<file path="config.mk">
export PLATFORM = ihp-sg13g2
export DESIGN_NAME = mult_pow_pipe_flat
export DESIGN_NICKNAME = d
export VERILOG_FILES = /design/src/rtl/mult_pow_pipe_if.sv /design/src/rtl/mult_pow_pipe.sv /design/src/flat_wrapper.sv
export SDC_FILE = /design/constraint.sdc
export NUM_CORES = 2
export LEC_CHECK = 0
export ABC_AREA = 1
export BUFFER_PORTS_ARGS = -buffer_cell sg13g2_buf_2
export CAP_MARGIN = 15
export CORE_ASPECT_RATIO = 1.75
export CORE_MARGIN = 22
export CORE_UTILIZATION = 60
export DETAILED_ROUTE_END_ITERATION = 8
export PLACE_DENSITY_LB_ADDON = 0.12
export SLEW_MARGIN = 20
export SYNTH_ARGS = -nofsm -noshare
export SYNTH_HDL_FRONTEND = slang
export SYNTH_SLANG_ARGS = --single-unit
</file>
<file path="constraint.sdc">
create_clock -name clk -period 4.1 [get_ports clk]
set_input_delay 0.205 -clock clk [delete_from_list [all_inputs] [get_ports clk]]
set_output_delay 0.205 -clock clk [all_outputs]
set_load 0.03 [all_outputs]
</file>
<file path="src/rtl/mult_pow_pipe_if.sv">
// Valid/ready streaming bundle for the scaled-power multiplier: operand pair in, result out.
interface mult_pow_pipe_if #(
  parameter int WIDTH = 16
);
  logic             in_valid;
  logic             in_ready;
  logic [WIDTH-1:0] a;
  logic [WIDTH-1:0] b;
  logic             out_valid;
  logic             out_ready;
  logic [WIDTH-1:0] out;
  logic             ovf;

  modport master (
    output in_valid, a, b, out_ready,
    input  in_ready, out_valid, out, ovf
  );

  modport slave (
    input  in_valid, a, b, out_ready,
    output in_ready, out_valid, out, ovf
  );
endinterface

</file>
<file path="src/rtl/mult_pow_pipe.sv">
// Fully pipelined out = a * b^STAGES, one multiply by b per stage, with
// valid/ready backpressure, sticky per-item overflow and optional saturation.
module mult_pow_pipe #(
  parameter int WIDTH    = 16,
  parameter int STAGES   = 3,
  parameter int SATURATE = 0
) (
  input logic           clk,
  input logic           rst,
  mult_pow_pipe_if.slave s
);

  function automatic logic [WIDTH-1:0] saturate(input logic [WIDTH-1:0] v,
                                                input logic             ovf_in);
    return ((SATURATE != 0) && ovf_in) ? '1 : v;
  endfunction

  // Returns {sticky overflow, partial product} for one stage.
  function automatic logic [WIDTH:0] mul_stage(input logic [WIDTH-1:0] x,
                                               input logic [WIDTH-1:0] y,
                                               input logic             ovf_in);
    logic [2*WIDTH-1:0] prod;
    logic               ovf_o;
    prod  = (2*WIDTH)'(x) * (2*WIDTH)'(y);
    ovf_o = ovf_in | (|prod[2*WIDTH-1:WIDTH]);
    return {ovf_o, saturate(prod[WIDTH-1:0], ovf_o)};
  endfunction

  logic             advance;
  logic             in_xfer;

  logic [STAGES-1:0] vld_q, vld_d;
  logic [STAGES-1:0] ovf_q, ovf_d;
  logic [WIDTH-1:0]  p_q [STAGES];
  logic [WIDTH-1:0]  p_d [STAGES];
  logic [WIDTH-1:0]  b_q [STAGES];
  logic [WIDTH-1:0]  b_d [STAGES];

  assign advance    = !vld_q[STAGES-1] || s.out_ready;
  assign s.in_ready = advance && !rst;
  assign in_xfer    = s.in_valid && s.in_ready;

  // Bubbles enter as zero data so the output reads 0 until a real result arrives.
  always_comb begin
    vld_d = vld_q;
    ovf_d = ovf_q;
    p_d   = p_q;
    b_d   = b_q;
    if (advance) begin
      vld_d[0]            = in_xfer;
      {ovf_d[0], p_d[0]}  = in_xfer ? mul_stage(s.a, s.b, 1'b0) : '0;
      b_d[0]              = in_xfer ? s.b : '0;
      for (int k = 1; k < STAGES; k++) begin
        vld_d[k]           = vld_q[k-1];
        {ovf_d[k], p_d[k]} = mul_stage(p_q[k-1], b_q[k-1], ovf_q[k-1]);
        b_d[k]             = b_q[k-1];
      end
    end
  end

  always_ff @(posedge clk) begin
    if (rst) begin
      vld_q <= '0;
      ovf_q <= '0;
      for (int k = 0; k < STAGES; k++) begin
        p_q[k] <= '0;
        b_q[k] <= '0;
      end
    end else begin
      vld_q <= vld_d;
      ovf_q <= ovf_d;
      for (int k = 0; k < STAGES; k++) begin
        p_q[k] <= p_d[k];
        b_q[k] <= b_d[k];
      end
    end
  end

  assign s.out_valid = vld_q[STAGES-1];
  assign s.out       = p_q[STAGES-1];
  assign s.ovf       = ovf_q[STAGES-1];

endmodule

</file>
<file path="src/flat_wrapper.sv">
// flat-port wrapper written by rule: the top's interface ports become plain ports
module mult_pow_pipe_flat 
#(
  parameter int WIDTH    = 16,
  parameter int STAGES   = 3,
  parameter int SATURATE = 0
)
  (clk, rst, s_in_valid, s_a, s_b, s_out_ready, s_in_ready, s_out_valid, s_out, s_ovf);
  mult_pow_pipe_if #(.WIDTH(WIDTH)) s_i ();
  input logic clk;
  input logic rst;
  input wire logic [$bits(s_i.in_valid)-1:0] s_in_valid;
  input wire logic [$bits(s_i.a)-1:0] s_a;
  input wire logic [$bits(s_i.b)-1:0] s_b;
  input wire logic [$bits(s_i.out_ready)-1:0] s_out_ready;
  output wire logic [$bits(s_i.in_ready)-1:0] s_in_ready;
  output wire logic [$bits(s_i.out_valid)-1:0] s_out_valid;
  output wire logic [$bits(s_i.out)-1:0] s_out;
  output wire logic [$bits(s_i.ovf)-1:0] s_ovf;
  assign s_i.in_valid = s_in_valid;
  assign s_i.a = s_a;
  assign s_i.b = s_b;
  assign s_i.out_ready = s_out_ready;
  assign s_in_ready = s_i.in_ready;
  assign s_out_valid = s_i.out_valid;
  assign s_out = s_i.out;
  assign s_ovf = s_i.ovf;
  mult_pow_pipe #(.WIDTH(WIDTH), .STAGES(STAGES), .SATURATE(SATURATE)) u_core (.clk(clk), .rst(rst), .s(s_i));
endmodule
</file>
==> results by stage <==
Placed design:
- During placement, the flow inserted port buffers numbering 54.
- The total half-perimeter wirelength after legalization and detailed placement is 100000 um.
- The weighted congestion reported at the end of routability-driven placement is 0.498.
- Summing all placed instances gives a cell area of 61000 um^2.
- The instance count after placement with tap cells included is 6210.
- The setup slack after placement is -0.0577 ns.

Timing:
- The worst clock skew is 0.0191 ns.
- The max-slew violation count is 0.
- The smallest setup slack after layout is 0.000854 ns.
- The max-fanout violation count was 1.
- The minimum period implied by the final worst setup slack is 4.10 ns.
- Dividing the final minimum period by the clock period gives 1.00.
- The hold violation total from the final report came to 0.
- The count of endpoints failing setup in the final report is 0.
- Timing would allow up to 244 MHz.
- For the pin with the worst max-slew slack, the measured transition is 0.463 ns.
- The headroom to the max-slew limit is 0.815.
- Setup repair after global routing could not meet its margin everywhere.

Outcome:
- The checks that failed: max-fanout violations.
- The run finished, with violations left.

Clock network:
- TritonCTS built the clock tree.
- After clock tree synthesis, the flow added hold-fix buffers numbering 0.
- The total number of clock tree sinks is 86.
- Clock-pin slew was measured on the worst setup and hold paths at 0.03 ns.
- The clock passes through at most 2 buffers.
- The tree is rooted in a buf_16.
- Counting the buffers created by CTS gives 17.
- In this run the number of H-tree levels came out at 4.
- For the worst-skew pair, the clock arrives at the later sink with an insertion delay of 0.23 ns.

Floorplanning:
- The number of placed I/O pins is 55.
- In this run the core area contains 108 standard-cell rows.
- The height of the die is 454 um.
- The number of well taps is 0.
- The core region is 95400 um^2.
- The initial utilization of the core area, before any placement, comes to 0.604.
- The floorplan step set the die width to 278 um.
- The area of the die is 126000 um^2.

Route:
- After detailed routing, the average wire length per cell comes to 18.1 um.
- The detail-routed via count per cell is 5.33.
- In this run the remaining antenna-violating nets after routing total 0.
- For this block, the via count after detailed routing is 34100.
- For this block, the initial DRC count from the detailed router was 1807.
- The remaining routing DRC violations is 0.
- The number of detailed-routing iterations run before antenna repair is 5.
- The total wirelength of the detailed-routed design is 116000 um.

GRT:
- Entering global routing, the biggest net connects 17 pins.
- The total routing resource utilization after global routing is 0.116.
- The first-pass GRT wire length is 182000 um.
- The number of global-route vias before repair was 30000.
- The number of antenna violations at the first check in global routing was 0.
- The total global routing overflow is 0.

Power:
- The part of the total power dissipated in combinational logic is 0.746.
- The areal power density over the cells is 139 nW/um^2.
- The analysis attributes to cell leakage a power of 2200 nW.
- The proportion of power drawn by the clock network is 0.104.
- The maximum ir drop on the vdd rail is 0.0209 V.
- The sequential share of power is 0.149.
- The design draws 8.86 mW.
- In this run the power spent charging and discharging nets is 4.05 mW.
- The internal power summed over all cells is 4.81 mW.
- Of the total power, the share spent switching nets is 0.457.

Final layout:
- The fraction of layout cells with a size suffix above 1 is 0.0765.
- The area growth from synthesis to layout is 10.6%.
- The final cell count without fillers is 6390.
- The fraction of the core area covered by cells at the end of the flow is 0.667.
- With fillers left out, the area of the finished cells amounts to 63700 um^2.
- After filler insertion, the fill cell instance count of the layout stands at 5652.
- The repair_antennas step left the layout with diodes totalling 0.
- The number of nets at the end of the flow is 6418.

Setup path:
- The data arrival time of the critical path is 4.19 ns.
- Counting stages on the worst path, the most repeated cell is buf_1.
- The largest single stage delay on the critical path is 0.23 ns.
- The startpoint-to-endpoint class of the critical path is flip-flop to flip-flop.
- STA classifies the critical path endpoint as a flip-flop.
- On the critical path, the stage with the largest delay is an instance of dfrbpq_2.
- Data on the critical path is required at its endpoint by 4.19 ns.
- STA classifies the critical path startpoint as a flip-flop.
- The maximum fanout encountered on the critical timing path is 7.

Flow run:
- The max-capacitance violation count is 0.

Synth:
- The number of warnings issued by yosys is 1.
- The sequential fraction of the synthesis area is 0.0731.
- Yosys attributes the largest share of cell area to nand2_1 (17%), xnor2_1 (16%), xor2_1 (15%).
- Counting flops and latches in the post-synthesis netlist gives 86.
- Counting every instance in the synthesized netlist gives 5640.
- The leading cell type by number of instances after synthesis is nand2_1.
- The most used flip-flop cell after synthesis is dfrbpq_1.
- The distinct cell type count of the synthesized netlist is 37.
- The average footprint of a synthesized cell is 10.2 um^2.
- The post-synthesis instance area is 57600 um^2.
- Ranked by instance count, the synthesized netlist is headed by nand2_1 (1330), inv_1 (674), xnor2_1 (633).
- nand2_1 takes more of the synthesized area than any other cell.
- The share of synthesized area in the top cell type comes to 0.168.

Min path:
- The classification of the worst-slack hold path is input port to flip-flop.
-- worst max-delay path: cells and delay by family, from the launching register on --
family,cells,cell delay [ns]
compound gates,2,0.21
buf+inv,29,2.05
xor+xnor,4,0.45
simple gates,13,0.99
flops,1,0.23
-- what timing repair did --
| action | CTS | global route |
|---|---|---|
| pin swaps | 8 | 225 |
| resized for setup | 9 | 180 |
| setup endpoints to repair | 1 | 4 |
| setup buffers | 36 | 124 |
-- flip-flops by register name, indices dropped and copies added, names as in the netlist --
name          flops
u_core.b_q       32
u_core.ovf_q      3
u_core.p_q       32
u_core.s.out     16
u_core.vld_q      3
-- path summary, 6_finish.rpt --
kind / from / to / slack, ns / cells past startpoint
setup / recovery: u_core.b_q[37]$_SDFFE_PP0P_ / u_core.p_q[25]$_SDFFE_PP0P_ / 0.0009 / 48
hold / removal: s_b[10] / u_core.b_q[42]$_SDFFE_PP0P_ / 0.24 / 3
setup reg to reg: u_core.b_q[37]$_SDFFE_PP0P_ / u_core.p_q[25]$_SDFFE_PP0P_ / 0.0009 / 48
hold reg to reg: u_core.vld_q[1]$_SDFFE_PP0P_ / u_core.vld_q[1]$_SDFFE_PP0P_ / 0.30 / 2
-- cell usage in the layout (no fill, tap or decap), types with 177 or more instances in the layout --
| master | n |
|---|---|
| nand2_1 | 1257 |
| buf_1 | 723 |
| inv_1 | 684 |
| xnor2_1 | 633 |
| xor2_1 | 613 |
| nor2_1 | 445 |
| a21oi_1 | 399 |
| o21ai_1 | 204 |
| nand2_2 | 195 |
| nand3_1 | 183 |
| nor2b_1 | 177 |
-- power groups by stage --
stage | Clock [mW] | Combinational [mW] | Sequential (mW)
floorplan | 0 | 5.40 | 1.26
global placement | 0 | 6.20 | 1.33
detailed placement | 0 | 6.36 | 1.33
CTS | 0.948 | 6.38 | 1.32
global route | 0.983 | 7.35 | 1.33
finish | 0.926 | 6.61 | 1.32
-- kinds of logic after synthesis --
| logic type | share of synthesized area |
|---|---|
| other | 0.000126 |
| xor gates and xnor gates | 0.314 |
| DFF | 0.0731 |
| and+or+nand+nor | 0.358 |
| AOI/OAI and AO/OA | 0.129 |
| buffers and inverters | 0.125 |
-- metal layers --
metal   wire length, um  vias to the layer above  part of all wire  global-route usage
Metal5                4                        -          0.000035                   0
Metal4             9980                        4             0.086             0.00563
Metal3            34800                     1193              0.30               0.133
Metal2            70900                    14200              0.61               0.350
Metal1                -                    18700                 -                   -
-- metrics by stage --
stage | setup TNS (ns) | hold WS, ns
after global placement | 0 | 0.280
after CTS | -0.000862 | 0.192
after detailed placement | -0.0990 | 0.293
final | 0 | 0.238
after floorplan | 0 | 0.266
after global routing | -1.21 | 0.190
-- layout make-up --
cell class	instances	area [um^2]	share of cell area
multi-input cells	4612	46700	0.733
repair buffers	896	7580	0.119
flip-flops and latches	86	4250	0.0668
inverters	683	3740	0.0587
clock buffers	17	771	0.0121
tie cells	86	624	0.00980
clock inverters	10	54.4	0.000855
Note: power is estimated with default switching activity, not from simulation.
